<file path="src/rtl/if_fetch_unit_if.sv">
// Instruction-memory request/acknowledge bus between the fetch unit (master)
// and instruction memory (slave).
interface if_fetch_unit_if;
    logic        imem_req;
    logic [31:0] imem_addr;
    logic        imem_ack;
    logic [31:0] imem_rdata;

    modport master (
        output imem_req,
        output imem_addr,
        input  imem_ack,
        input  imem_rdata
    );

    modport slave (
        input  imem_req,
        input  imem_addr,
        output imem_ack,
        output imem_rdata
    );
endinterface

</file>
<file path="src/rtl/if_fetch_unit.sv">
// IF stage: PC register, imem req/ack handshake, IF/ID presentation, redirects and freezes.
// Define IF_FETCH_BUF_EN to park a word fetched during a freeze in buf_instr instead of re-fetching it.
module if_fetch_unit #(
    parameter logic [31:0] RESET_PC = 32'h00000000
) (
    input  logic                   clk,
    input  logic                   reset,
    input  logic                   freeze,
    input  logic                   redirect,
    input  logic [31:0]            redirect_pc,
    if_fetch_unit_if.master        imem,
    output logic [31:0]            if_pcplus4,
    output logic [31:0]            if_instr,
    output logic                   if_valid,
    output logic                   fetch_stall
);

`ifdef IF_FETCH_BUF_EN
    typedef enum logic {REQ, BUF} state_t;
    state_t      state, state_next;
    logic [31:0] buf_instr, buf_instr_next;
`endif

    logic [31:0] pc, pc_next;
    logic [31:0] pc_plus4;
    logic        redir_pend, redir_pend_next;
    logic [31:0] redir_tgt, redir_tgt_next;
    logic        req_raw, valid_raw, stall_raw;
    logic [31:0] instr_raw;

    assign pc_plus4 = pc + 32'd4;

    always_ff @(posedge clk or posedge reset) begin
        if (reset) begin
            pc         <= RESET_PC;
            redir_pend <= 1'b0;
            redir_tgt  <= 32'h00000000;
`ifdef IF_FETCH_BUF_EN
            state      <= REQ;
            buf_instr  <= 32'h00000000;
`endif
        end else begin
            pc         <= pc_next;
            redir_pend <= redir_pend_next;
            redir_tgt  <= redir_tgt_next;
`ifdef IF_FETCH_BUF_EN
            state      <= state_next;
            buf_instr  <= buf_instr_next;
`endif
        end
    end

    // The address must not move while a request is unacknowledged, so a redirect
    // arriving mid-wait is parked in redir_tgt and the late word is dropped on ack.
    always_comb begin
        pc_next         = pc;
        redir_pend_next = redir_pend;
        redir_tgt_next  = redir_tgt;
        req_raw         = 1'b0;
        valid_raw       = 1'b0;
        stall_raw       = 1'b0;
        instr_raw       = 32'h00000000;
`ifdef IF_FETCH_BUF_EN
        state_next      = state;
        buf_instr_next  = buf_instr;
        if (state == BUF) begin
            valid_raw = 1'b1;
            instr_raw = buf_instr;
            if (redirect) begin
                pc_next    = redirect_pc;
                state_next = REQ;
            end else if (!freeze) begin
                pc_next    = pc_plus4;
                state_next = REQ;
            end
        end else begin
`endif
            req_raw = 1'b1;
            if (!imem.imem_ack) begin
                stall_raw = 1'b1;
                if (redirect) begin
                    redir_pend_next = 1'b1;
                    redir_tgt_next  = redirect_pc;
                end
            end else if (redir_pend) begin
                redir_pend_next = 1'b0;
                pc_next         = redirect ? redirect_pc : redir_tgt;
            end else begin
                valid_raw = 1'b1;
                instr_raw = imem.imem_rdata;
                if (redirect) begin
                    pc_next = redirect_pc;
                end else if (!freeze) begin
                    pc_next = pc_plus4;
                end
`ifdef IF_FETCH_BUF_EN
                else begin
                    buf_instr_next = imem.imem_rdata;
                    state_next     = BUF;
                end
`endif
            end
`ifdef IF_FETCH_BUF_EN
        end
`endif
    end

    // Reset gates the handshake immediately so memory abandons any open request.
    assign imem.imem_req  = req_raw & ~reset;
    assign imem.imem_addr = pc;
    assign if_pcplus4     = pc_plus4;
    assign if_instr       = reset ? 32'h00000000 : instr_raw;
    assign if_valid       = valid_raw & ~reset;
    assign fetch_stall    = stall_raw & ~reset;

endmodule

</file>
<file path="src/flat_wrapper.sv">
// flat-port wrapper written by rule: the top's interface ports become plain ports
module if_fetch_unit_flat 
#(
    parameter logic [31:0] RESET_PC = 32'h00000000
)
  (clk, reset, freeze, redirect, redirect_pc, if_pcplus4, if_instr, if_valid, fetch_stall, imem_imem_req, imem_imem_addr, imem_imem_ack, imem_imem_rdata);
  if_fetch_unit_if imem_i ();
  input  logic clk;
  input  logic reset;
  input  logic freeze;
  input  logic redirect;
  input  logic [31:0] redirect_pc;
  output logic [31:0] if_pcplus4;
  output logic [31:0] if_instr;
  output logic if_valid;
  output logic fetch_stall;
  output wire logic [$bits(imem_i.imem_req)-1:0] imem_imem_req;
  output wire logic [$bits(imem_i.imem_addr)-1:0] imem_imem_addr;
  input wire logic [$bits(imem_i.imem_ack)-1:0] imem_imem_ack;
  input wire logic [$bits(imem_i.imem_rdata)-1:0] imem_imem_rdata;
  assign imem_imem_req = imem_i.imem_req;
  assign imem_imem_addr = imem_i.imem_addr;
  assign imem_i.imem_ack = imem_imem_ack;
  assign imem_i.imem_rdata = imem_imem_rdata;
  if_fetch_unit #(.RESET_PC(RESET_PC)) u_core (.clk(clk), .reset(reset), .freeze(freeze), .redirect(redirect), .redirect_pc(redirect_pc), .imem(imem_i), .if_pcplus4(if_pcplus4), .if_instr(if_instr), .if_valid(if_valid), .fetch_stall(fetch_stall));
endmodule
</file>
<file path="config.mk">
export PLATFORM = asap7
export DESIGN_NAME = if_fetch_unit_flat
export DESIGN_NICKNAME = d
export VERILOG_FILES = /design/src/rtl/if_fetch_unit_if.sv /design/src/rtl/if_fetch_unit.sv /design/src/flat_wrapper.sv
export SDC_FILE = /design/constraint.sdc
export NUM_CORES = 1
export LEC_CHECK = 0
export BUFFER_PORTS_ARGS = -buffer_cell BUFx2_ASAP7_75t_R
export CORE_MARGIN = 3
export CORE_UTILIZATION = 58
export CORNER = TC
export CTS_BUF_LIST = BUFx8_ASAP7_75t_R
export CTS_CLUSTER_DIAMETER = 50
export CTS_CLUSTER_SIZE = 12
export DETAILED_ROUTE_END_ITERATION = 7
export GPL_TIMING_DRIVEN = 0
export HOLD_SLACK_MARGIN = 3.0
export PLACE_DENSITY = 0.95
export SYNTH_ARGS = -nofsm -noshare
export SYNTH_HDL_FRONTEND = slang
export SYNTH_SLANG_ARGS = --single-unit
</file>
<file path="constraint.sdc">
# times in ps, capacitances in fF
create_clock -name clk -period 940 [get_ports clk]
set_input_delay 94 -clock clk [delete_from_list [all_inputs] [get_ports clk]]
set_output_delay 94 -clock clk [all_outputs]
set_load 2 [all_outputs]
</file>
After elaboration in Yosys (flattened, before gate mapping)
Cells that the tools add are included.
- bits in registers: 65
- bits in latches: 0
- memory bits (writable): 0
- memory bits (read-only): 0
- input port bits: 69
- output and inout bits: 99
- logic and storage cells: 22
- memories kept: 0
- $add $sub $neg: 1
- multipliers: 0
- div/mod/pow operators: 0
- $lt $le $gt $ge: 0
- equality and inequality tests: 1
- shift operators: 0
- multiplexer cells: 12
- bitwise operators: 3
- reductions and logical operators: 2
- operator list (operator ; count):
    32-bit two-way mux ; 7
    32-bit by 3-bit adder with 32-bit output (second input constant) ; 1
    1-bit two-way mux ; 5
    3-bit by 1-bit != test with 1-bit output (second input constant) ; 1
    1-bit AND ; 2
    2-bit AND reduction ; 1
    2-bit nonzero test ; 1
    1-bit NOT ; 1

Longest topological paths before layout
Gate-level depths: netlist of the first run.
- word-level depth: 4
- mapped depth: 7

Worst setup path after synthesis of the first run
Ideal clock, no wire load.
- kind: in2out
- start point: in reset
- end point: out if_instr[22]
- arrival time: 432.3 ps
- path slack: 413.7 ps
- stages on the path: 4
- path buffers: 1
- cells stage by stage: INVx1 -> AND3x1 -> BUFx2 -> AND2x2
- word-level cells in the longest chain between the ends: 1
- RTL lines (element ; RTL line ; source):
    start, declared ; flat_wrapper.sv:9 ; input logic reset;
    32-bit two-way mux ; if_fetch_unit.sv:112 ; assign if_instr = reset ? 32'h00000000 : instr_raw;
    end, declared ; flat_wrapper.sv:14 ; output logic [31:0] if_instr;
Every way passes these cells.

Worst setup path after layout of the first run
- start point: reg u_core.pc[2], in the netlist u_core.imem.imem_addr[2]
- end point: out if_pcplus4[31]
- word-level cells in the longest chain between the ends: 1
- RTL lines (element ; RTL line ; source):
    start, declared ; if_fetch_unit.sv:24 ; logic [31:0] pc, pc_next;
    start signal, assigned ; if_fetch_unit.sv:43 ; pc <= pc_next;
    32-bit by 3-bit adder with 32-bit output ; if_fetch_unit.sv:31 ; assign pc_plus4 = pc + 32'd4;
    end, declared ; flat_wrapper.sv:13 ; output logic [31:0] if_pcplus4;
Every way passes these cells.

==> flow_metrics.py, run 1 <==
metrics = {
    "placed_design": {
        "dp_hpwl_um": 1742,
        "dpl_cell_area_um2": 83.30,
        "io_buffers": 165,
        "place_inst": 809,
        "routabilityCongestion": 0.5889,
    },
    "detailed_routing": {
        "dr_wl_m3_um": 1005,
        "drtPass1Iterations": 4,
        "m2Wirelength_um": 615,
        "avgViaCountPerCell": 7.425,
        "dr_wl_m4_um": 375,
        "drtIter0Drc": 144,
        "wire_per_inst_um": 2.659,
        "drc_errors": 0,
        "ant_nets": 0,
        "vias": 6126,
        "wl_um": 2194,
    },
    "layout": {
        "fin_area_um2": 85.73,
        "antenna_cells": 0,
        "final_common_cell": "BUFx2",
        "fin_cells": 825,
        "final_net_count": 813,
        "layout-drive-gt1-share_pct": 44.86,
        "mostFrequentLayoutCells": "BUFx2, DFFASRHQNx1, TIEHIx1, INVx1, OR3x1",
        "num-fill-cells": 473,
        "areaGrowthSynthToFinish_pct": 30.70,
    },
    "timing": {
        "clock_skew_ps": 2.496,
        "tns_ps": 0,
        "max_freq_ghz": 2.042,
        "tightest_slew_ps": 101.2,
        "min_period_over_period_pct": 52.11,
        "hold_viol": 0,
        "setup_violations": 0,
        "slew_violations": 0,
        "period_needed_ps": 489.8,
        "whs_ps": 60.44,
        "rsz0062_at_grt": "no",
        "max_slew_margin_pct": 68.39,
    },
    "critical_path": {
        "path_delay_family": "simple AND/OR/NAND/NOR gates",
        "r2r_slack_ps": 583,
        "cp.required_ps": 846,
        "cp.depth": 7,
        "reg2reg_depth": 6,
        "worstPathMaxFanout": 8,
        "cp-end-kind": "output pin",
        "start_kind": "flop",
        "reg2reg_to": "u_core.imem.imem_addr[31]$_DFFE_PP0P_",
        "critPathArrivalTime_ps": 396,
        "crit_chain": "BUFx3 > OR5x1 > OR4x2 > OR3x2 > NOR2x1 > XNOR2x2 > BUFx2",
        "worstSetupPathType": "flop to output pin",
        "r2r-start": "u_core.imem.imem_addr[2]$_DFFE_PP0P_",
        "timing.critical_path.slowest_cell_delay_ps": 62,
        "worst-path-buf-inv": 2,
        "slowest_stage": "OR4x2",
    },
    "yosys": {
        "yosys.area_share.adder_pct": 0,
        "synth_top_cell_by_area": "DFFASRHQNx1",
        "synth_top_area_share_pct": 37.56,
        "syn-instance-count": 502,
        "ys_seq_elements": 65,
        "avgSynthCellArea_um2": 0.1307,
        "synth_compound_area_share_pct": 23.23,
        "synth_comb_area_leader": "simple AND/OR/NAND/NOR gates",
        "syn-cell-area_um2": 65.60,
        "synth_cell_types": 32,
        "ys_warn_count": 1,
        "ys_seq_area_share_pct": 37.56,
        "synthTopCellsByArea": "DFFASRHQNx1, OR3x1, AND2x2",
        "synth_xor_xnor_area_share_pct": 5.623,
        "synth-simple-area-share_pct": 25.14,
    },
    "floorplanning": {
        "die_width_um": 16.63,
        "floorplan.initialDensity_pct": 60.41,
        "pin_count": 168,
        "rows": 38,
        "fp.coreArea_um2": 108.6,
        "dieArea_um2": 276.7,
        "die_y_um": 16.63,
    },
    "clocking": {
        "clock_sinks": 65,
        "clkTransAtPathRegs_ps": 14,
        "cts_buffers": 9,
        "post_cts_resized": 0,
        "cts-root-buf": "BUFx8",
        "cts_tree": "built",
        "cts_hold_buf": 0,
        "clk_path_buf_depth": 2,
        "clk_latency_ps": 53,
        "htreeDepth": 3,
        "postCtsSetupBuffers": 0,
    },
    "run_status": {
        "status": "complete, no violations",
    },
    "power_and_ir_drop": {
        "power.internal_w": 0.0001808,
        "p_total_w": 0.0002802,
        "p_switching_w": 0.00009938,
        "switching_share_pct": 35.47,
        "clkPwrFrac_pct": 27.9,
        "p_comb_share_pct": 37.9,
        "p_leak_nw": 61.51,
        "pwr-share-seq_pct": 34.2,
        "power_density_nw_per_um2": 3268,
        "ir_drop_v": 0.001704,
    },
    "global_routing": {
        "track_usage_pct": 9.195,
        "grt_pass1_vias": 5353,
        "grt_max_degree": 28,
        "grt_first_pass_wirelength_um": 3241,
        "overflow": 0,
    },
    "job": {
        "max_cap_violations": 0,
    },
    "hold_path": {
        "hp-class": "primary input to asynchronous set/reset pin",
    },
}
-- registers in the layout, summed over array words and instances (netlist names) --
name and count:
u_core.redir_pend 1, u_core.redir_tgt 32, u_core.imem.imem_addr 32
-- cells by family after synthesis --
logic type             count (synthesis)
buffers and inverters                 97
other                                  1
AO/OA/AOI/OAI                        133
AND/OR/NAND/NOR                      183
XOR/XNOR                              23
flip-flops                            65
-- synthesized netlist by cell type --
master	number
XOR2x2	1
AO21x1	38
OR2x2	13
OA211x2	19
AND2x2	42
OR4x1	12
BUFx3	3
INVx1	58
AO22x1	9
XNOR2x2	22
OAI22x1	9
OR5x1	5
NOR2x1	40
OR3x1	44
OA21x2	13
OAI21x1	17
BUFx6f	1
OR3x2	1
AOI211x1	2
AOI221x1	1
AND4x1	4
AND3x1	10
AO221x1	10
OA31x2	1
TIEHIx1	1
DFFASRHQNx1	65
AOI21x1	13
AND5x1	1
NAND2x1	9
AOI22x1	1
OR4x2	2
BUFx2	35
-- power groups by stage --
stage	Combinational (W)	Clock (W)	Sequential, W
global route	0.000112	0.0000805	0.0000967
finish	0.000106	0.0000781	0.0000959
floorplan	0.0000718	0	0.0000952
CTS	0.000107	0.0000778	0.0000956
global placement	0.000104	0	0.0000965
detailed placement	0.000106	0	0.0000968
-- stage by stage --
| step | util (%) | setup slack (ps) |
|---|---|---|
| after detailed placement | 76.71 | 510.3 |
| final | 78.95 | 450.2 |
| after global placement | 76.10 | 325.6 |
| after CTS | 78.95 | 452.2 |
| after global routing | 78.95 | 440.6 |
| after floorplan | - | 413.7 |
-- worst max path at each step --
stage                                                     from        endpoint  slack [ps]
after floorplan                                          reset    if_instr[22]         414
after global placement                                   reset    if_instr[20]         326
after detailed placement  u_core.imem.imem_addr[2]$_DFFE_PP0P_  if_pcplus4[31]         510
after CTS                 u_core.imem.imem_addr[2]$_DFFE_PP0P_  if_pcplus4[31]         452
after global routing      u_core.imem.imem_addr[2]$_DFFE_PP0P_  if_pcplus4[31]         441
final                     u_core.imem.imem_addr[2]$_DFFE_PP0P_  if_pcplus4[31]         450
-- layout make-up --
| type | count | area (um^2) | share of cell area, % |
|---|---|---|---|
| multi-input combinational | 339 | 35.41 | 41.31 |
| clock inverter | 3 | 0.1604 | 0.1871 |
| timing repair buffer | 167 | 12.67 | 14.78 |
| sequential | 65 | 24.64 | 28.74 |
| clock buffer | 13 | 2.274 | 2.653 |
| tie | 65 | 2.843 | 3.316 |
| tap | 76 | 2.216 | 2.585 |
| inverter | 58 | 2.552 | 2.976 |
| buffer | 39 | 2.960 | 3.452 |
-- per-layer routing --
layer  GRT usage (%)  vias to the layer above  share of wire [%]
M1                 -                     2135                  -
M2             18.39                     3149                 28
M3             17.71                      693                 46
M4             4.032                      149                 17
M5             4.968                        0                9.0
M6                 0                        0                  0
M7                 0                        -                  0
Note: power is estimated with default switching activity, not from simulation.
==> run 2: changes to the inputs <==
Settings changed: CORE_UTILIZATION 58 to 49, PLACE_DENSITY 0.95 to 0.87.
Clock period 940 ps to 425 ps, I/O delays scaled along.
==> flow_metrics.py, run 2 (synthesized netlist as in run 1, its figures left out) <==
metrics = {
    "critical_path": {
        "cp-end-kind": "output pin",
        "r2r_slack_ps": 42,
        "r2r-start": "u_core.imem.imem_addr[8]$_DFFE_PP0P_",
        "critPathArrivalTime_ps": 377,
        "reg2reg_depth": 7,
        "cp.required_ps": 383,
        "worstPathMaxFanout": 5,
        "reg2reg_to": "u_core.imem.imem_addr[31]$_DFFE_PP0P_",
        "worstSetupPathType": "flop to output pin",
        "start_kind": "flop",
    },
    "timing": {
        "clock_skew_ps": 2.881,
        "slew_violations": 0,
        "tns_ps": 0,
        "period_needed_ps": 419.8,
        "rsz0062_at_grt": "yes",
        "min_period_over_period_pct": 98.77,
        "setup_violations": 0,
        "max_slew_margin_pct": 70.04,
        "hold_viol": 0,
        "max_freq_ghz": 2.382,
        "tightest_slew_ps": 95.86,
    },
    "detailed_routing": {
        "drtPass1Iterations": 4,
        "wl_um": 2212,
        "avgViaCountPerCell": 7.234,
        "ant_nets": 0,
        "vias": 6069,
        "wire_per_inst_um": 2.636,
        "drc_errors": 0,
        "drtIter0Drc": 140,
    },
    "clocking": {
        "clk_latency_ps": 53,
        "clock_sinks": 65,
        "clk_path_buf_depth": 2,
        "cts_buffers": 9,
        "cts_hold_buf": 0,
        "cts_tree": "built",
        "cts-root-buf": "BUFx8",
        "clkTransAtPathRegs_ps": 15,
        "htreeDepth": 3,
    },
    "power_and_ir_drop": {
        "ir_drop_v": 0.002141,
        "switching_share_pct": 37.28,
        "power.internal_w": 0.0003747,
        "p_comb_share_pct": 40.0,
        "p_leak_nw": 62.46,
        "p_total_w": 0.0005975,
        "p_switching_w": 0.0002228,
        "clkPwrFrac_pct": 24.6,
        "pwr-share-seq_pct": 35.4,
        "power_density_nw_per_um2": 6918,
    },
    "run_status": {
        "status": "complete, no violations",
    },
    "floorplanning": {
        "die_y_um": 17.57,
        "fp.coreArea_um2": 127.3,
        "dieArea_um2": 308.7,
        "rows": 41,
        "die_width_um": 17.57,
        "pin_count": 168,
        "floorplan.initialDensity_pct": 51.52,
    },
    "placed_design": {
        "routabilityCongestion": 0.5857,
        "io_buffers": 165,
        "dp_hpwl_um": 1790,
        "place_inst": 815,
    },
    "job": {
        "max_cap_violations": 0,
    },
    "layout": {
        "mostFrequentLayoutCells": "BUFx2, DFFASRHQNx1, TIEHIx1, INVx1, OR3x1",
        "final_common_cell": "BUFx2",
        "areaGrowthSynthToFinish_pct": 31.67,
        "fin_cells": 839,
        "layout-drive-gt1-share_pct": 45.71,
        "final_net_count": 821,
        "num-fill-cells": 627,
        "antenna_cells": 0,
    },
    "global_routing": {
        "grt_pass1_vias": 5544,
        "grt_max_degree": 31,
        "track_usage_pct": 8.343,
        "overflow": 0,
        "grt_first_pass_wirelength_um": 3185,
    },
    "hold_path": {
        "hp-class": "primary input to asynchronous set/reset pin",
    },
}
==> run 2: repair_timing <==
item	in CTS	in global routing
pin swaps	4	4
gates resized for setup	6	0
cloned	0	0
setup buffers	4	5
setup endpoints to repair	4	6
==> run 2: worst max path at each step <==
stage,startpoint,end
4_1_cts,u_core.imem.imem_addr[2]$_DFFE_PP0P_,if_pcplus4[31]
5_1_grt,u_core.imem.imem_addr[8]$_DFFE_PP0P_,if_pcplus4[31]
3_3_place_gp,reset,if_instr[9]
2_1_floorplan,reset,if_instr[22]
3_5_place_dp,u_core.imem.imem_addr[2]$_DFFE_PP0P_,if_pcplus4[31]
6_report,u_core.imem.imem_addr[8]$_DFFE_PP0P_,if_pcplus4[31]
==> run 2: per-layer routing <==
metal / share of wire [%] / up-vias / global-route usage (%) / wire (um)
M1: - / 2151 / - / -
M6: 0 / 0 / 0 / 0
M4: 15 / 167 / 3.405 / 322
M2: 28 / 3144 / 15.62 / 611
M3: 45 / 607 / 16.28 / 997
M7: 0 / - / 0 / 0
M5: 13 / 0 / 5.844 / 281
==> run 2: layout make-up <==
cell class,instances,area [um^2],share of cell area [%]
Multi-Input combinational cell,339,35.47,41.07
Sequential cell,65,24.64,28.53
Timing Repair Buffer,176,13.53,15.67
Buffer,38,2.931,3.393
Tie cell,65,2.843,3.292
Inverter,58,2.552,2.954
Tap cell,82,2.391,2.768
Clock buffer,9,1.575,1.823
Clock inverter,7,0.4374,0.5064
==> run 2: power by group through the flow <==
stage / clock (W) / sequential, W / combinational (W)
after floorplan: 0 / 0.000210 / 0.000159
after global placement: 0 / 0.000213 / 0.000230
after detailed placement: 0 / 0.000214 / 0.000235
after CTS: 0.000146 / 0.000211 / 0.000240
after global routing: 0.000154 / 0.000213 / 0.000251
final: 0.000147 / 0.000211 / 0.000239
==> run 2: per-stage QoR <==
| stage | utilization (%) | cell area (um^2) | hold WS (ps) | setup slack [ps] |
|---|---|---|---|---|
| finish | 67.83 | 86.37 | 3.759 | 5.239 |
| global route | 67.83 | 86.37 | 3.288 | -0.6073 |
| CTS | 67.61 | 86.08 | 3.540 | 0.02701 |
| detailed placement | 65.56 | 83.47 | 61.54 | 47.62 |
| global placement | 65.04 | 82.81 | 60.02 | -89.33 |
| floorplan | - | 68.39 | 50.40 | 1.720 |
==> run 2: worst max-delay path, cell delays in order (launching register included) <==
cell         delay [ps]
DFFASRHQNx1          73
OR5x1                70
OR4x2                62
OR3x2                43
NOR2x1               16
XNOR2x2              39
BUFx6f               18
==> run 3: changes to the inputs <==
Settings changed: CORE_MARGIN 3 to 1, CORE_UTILIZATION 49 to 37, PLACE_DENSITY 0.87 to 0.7.
==> flow_metrics.py, run 3 (synthesized netlist as in run 1, its figures left out) <==
metrics = {
    "run_status": {
        "status": "complete, no violations",
    },
    "critical_path": {
        "worstPathMaxFanout": 5,
        "slowest_stage": "DFFASRHQNx1",
        "r2r_slack_ps": 80,
        "r2r-start": "u_core.imem.imem_addr[2]$_DFFE_PP0P_",
        "critPathArrivalTime_ps": 382,
        "path_common_cell": "BUFx6f",
        "reg2reg_to": "u_core.imem.imem_addr[16]$_DFFE_PP0P_",
        "reg2reg_depth": 7,
        "path_delay_family": "simple AND/OR/NAND/NOR gates",
        "worstSetupPathType": "flop to output pin",
        "crit_chain": "BUFx6f > OR5x1 > OR4x2 > OR3x2 > NOR2x1 > XNOR2x2 > BUFx6f",
        "cp.depth": 7,
        "crit_end": "if_pcplus4[31]",
        "cp.required_ps": 383,
        "crit_start": "u_core.imem.imem_addr[2]$_DFFE_PP0P_",
        "worst-path-buf-inv": 2,
        "start_kind": "flop",
        "timing.critical_path.slowest_cell_delay_ps": 64,
        "cp-end-kind": "output pin",
    },
    "detailed_routing": {
        "dr_wl_m4_um": 221,
        "avgViaCountPerCell": 6.993,
        "vias": 5979,
        "drtPass1Iterations": 4,
        "wl_um": 1890,
        "wire_per_inst_um": 2.211,
        "ant_nets": 0,
        "highest_layer": "M5",
        "drtIter0Drc": 139,
        "drc_errors": 0,
        "m2Wirelength_um": 649,
        "dr_wl_m3_um": 881,
    },
    "timing": {
        "slew_violations": 0,
        "rsz0062_at_grt": "yes",
        "min_period_over_period_pct": 99.84,
        "max_freq_ghz": 2.357,
        "setup_slack_ps": 0.6951,
        "tns_ps": 0,
        "tightest_slew_ps": 103.2,
        "period_needed_ps": 424.3,
        "clock_skew_ps": 2.685,
        "max_slew_margin_pct": 67.74,
        "setup_violations": 0,
        "hold_viol": 0,
    },
    "layout": {
        "areaGrowthSynthToFinish_pct": 32.74,
        "mostFrequentLayoutCells": "BUFx2, DFFASRHQNx1, TIEHIx1, INVx1, OR3x1",
        "ff_latch_area_um2": 24.64,
        "num-fill-cells": 938,
        "layout-drive-gt1-share_pct": 45.44,
        "antenna_cells": 0,
        "multi_input_area_um2": 35.49,
        "final_common_cell": "BUFx2",
        "final_net_count": 823,
    },
    "floorplanning": {
        "rows": 49,
        "die_width_um": 15.31,
        "fp.coreArea_um2": 175.7,
        "floorplan.initialDensity_pct": 37.32,
        "pin_count": 168,
        "dieArea_um2": 234.5,
        "die_y_um": 15.31,
    },
    "clocking": {
        "clock_sinks": 65,
        "clk_path_buf_depth": 2,
        "clkTransAtPathRegs_ps": 14,
        "cts_buffers": 9,
        "cts_tree": "built",
        "htreeDepth": 3,
        "cts-root-buf": "BUFx8",
        "clk_latency_ps": 53,
        "cts_hold_buf": 0,
    },
    "hold_path": {
        "hp-class": "primary input to asynchronous set/reset pin",
    },
    "power_and_ir_drop": {
        "p_leak_nw": 62.75,
        "ir_drop_v": 0.001913,
        "power_density_nw_per_um2": 6918,
    },
    "placed_design": {
        "routabilityCongestion": 0.5758,
        "dp_hpwl_um": 1460,
        "io_buffers": 165,
        "dpl_worst_slack_ps": 44.76,
    },
    "global_routing": {
        "grt_first_pass_wirelength_um": 2833,
        "grt_max_degree": 31,
        "grt_pass1_vias": 5446,
        "overflow": 0,
        "track_usage_pct": 9.676,
    },
    "job": {
        "max_cap_violations": 0,
    },
}
-- run 3: changes by cell type in the layout (fill, tap and decap cells not counted), sizes merged --
cell and delta:
BUF +4, INV -4
-- run 3: routing by layer --
layer,GRT usage (%),vias to the layer above
M1,-,2153
M2,22.07,3198
M3,18.66,491
M4,2.601,137
M5,4.217,0
M6,0,0
M7,0,-
-- run 3: worst min-delay path by stage --
stage                                           from                                     to  slack [ps]  cells past startpoint
5_1_grt                                        reset        u_core.redir_tgt[5]$_DFFE_PP0N_          10                      2
6_report                                       reset        u_core.redir_tgt[5]$_DFFE_PP0N_           9                      2
2_1_floorplan                         redirect_pc[3]        u_core.redir_tgt[3]$_DFFE_PP0N_          50                      1
3_5_place_dp   u_core.imem.imem_addr[22]$_DFFE_PP0P_  u_core.imem.imem_addr[22]$_DFFE_PP0P_          61                      1
3_3_place_gp   u_core.imem.imem_addr[22]$_DFFE_PP0P_  u_core.imem.imem_addr[22]$_DFFE_PP0P_          60                      1
4_1_cts                                        reset        u_core.redir_tgt[5]$_DFFE_PP0N_          10                      2
-- run 3: through the flow --
stage / std cells / hold WS [ps] / utilization, % / area (um^2) / power [W]
after floorplan: 566 / 50.40 / - / 68.39 / 0.0003693
after global placement: 829 / 60.11 / 47.39 / 83.28 / 0.0004405
after detailed placement: 831 / 60.65 / 47.73 / 83.88 / 0.0004444
after CTS: 848 / 10.05 / 49.12 / 86.33 / 0.0005976
after global routing: 855 / 10.07 / 49.54 / 87.07 / 0.0006219
final: 855 / 8.550 / 49.54 / 87.07 / 0.0006023
-- run 3: cell type report --
type / instances / area share, %
multi-input cells: 339 / 40.76
flip-flops and latches: 65 / 28.30
repair buffers: 177 / 15.57
plain buffers: 39 / 3.533
well taps: 98 / 3.282
tie cells: 65 / 3.265
inverters: 58 / 2.930
clock buffers: 11 / 2.210
clock inverters: 3 / 0.1507
-- run 3: worst reg2reg max path, delay by kind of cell (launching register included) --
| kind | cells | stage delay [ps] |
|---|---|---|
| and+or+nand+nor | 3 | 154 |
| AOI/OAI and AO/OA | 2 | 53 |
| buffers and inverters | 2 | 52 |
| DFF | 1 | 64 |
-- run 3: where the power goes --
group / leakage, nW / switching [W] / total (W) / internal [W]
Sequential: 11.3 / 0.0000286 / 0.000211 / 0.000182
Combinational: 48.7 / 0.000120 / 0.000238 / 0.000118
Clock: 2.70 / 0.0000647 / 0.000153 / 0.0000885
-- run 3: timing repair --
action | 4_1_cts | 5_1_grt
pin swaps | 3 | 4
endpoints found under the setup margin | 4 | 7
setup buffers | 3 | 7
gates resized for setup | 4 | 3
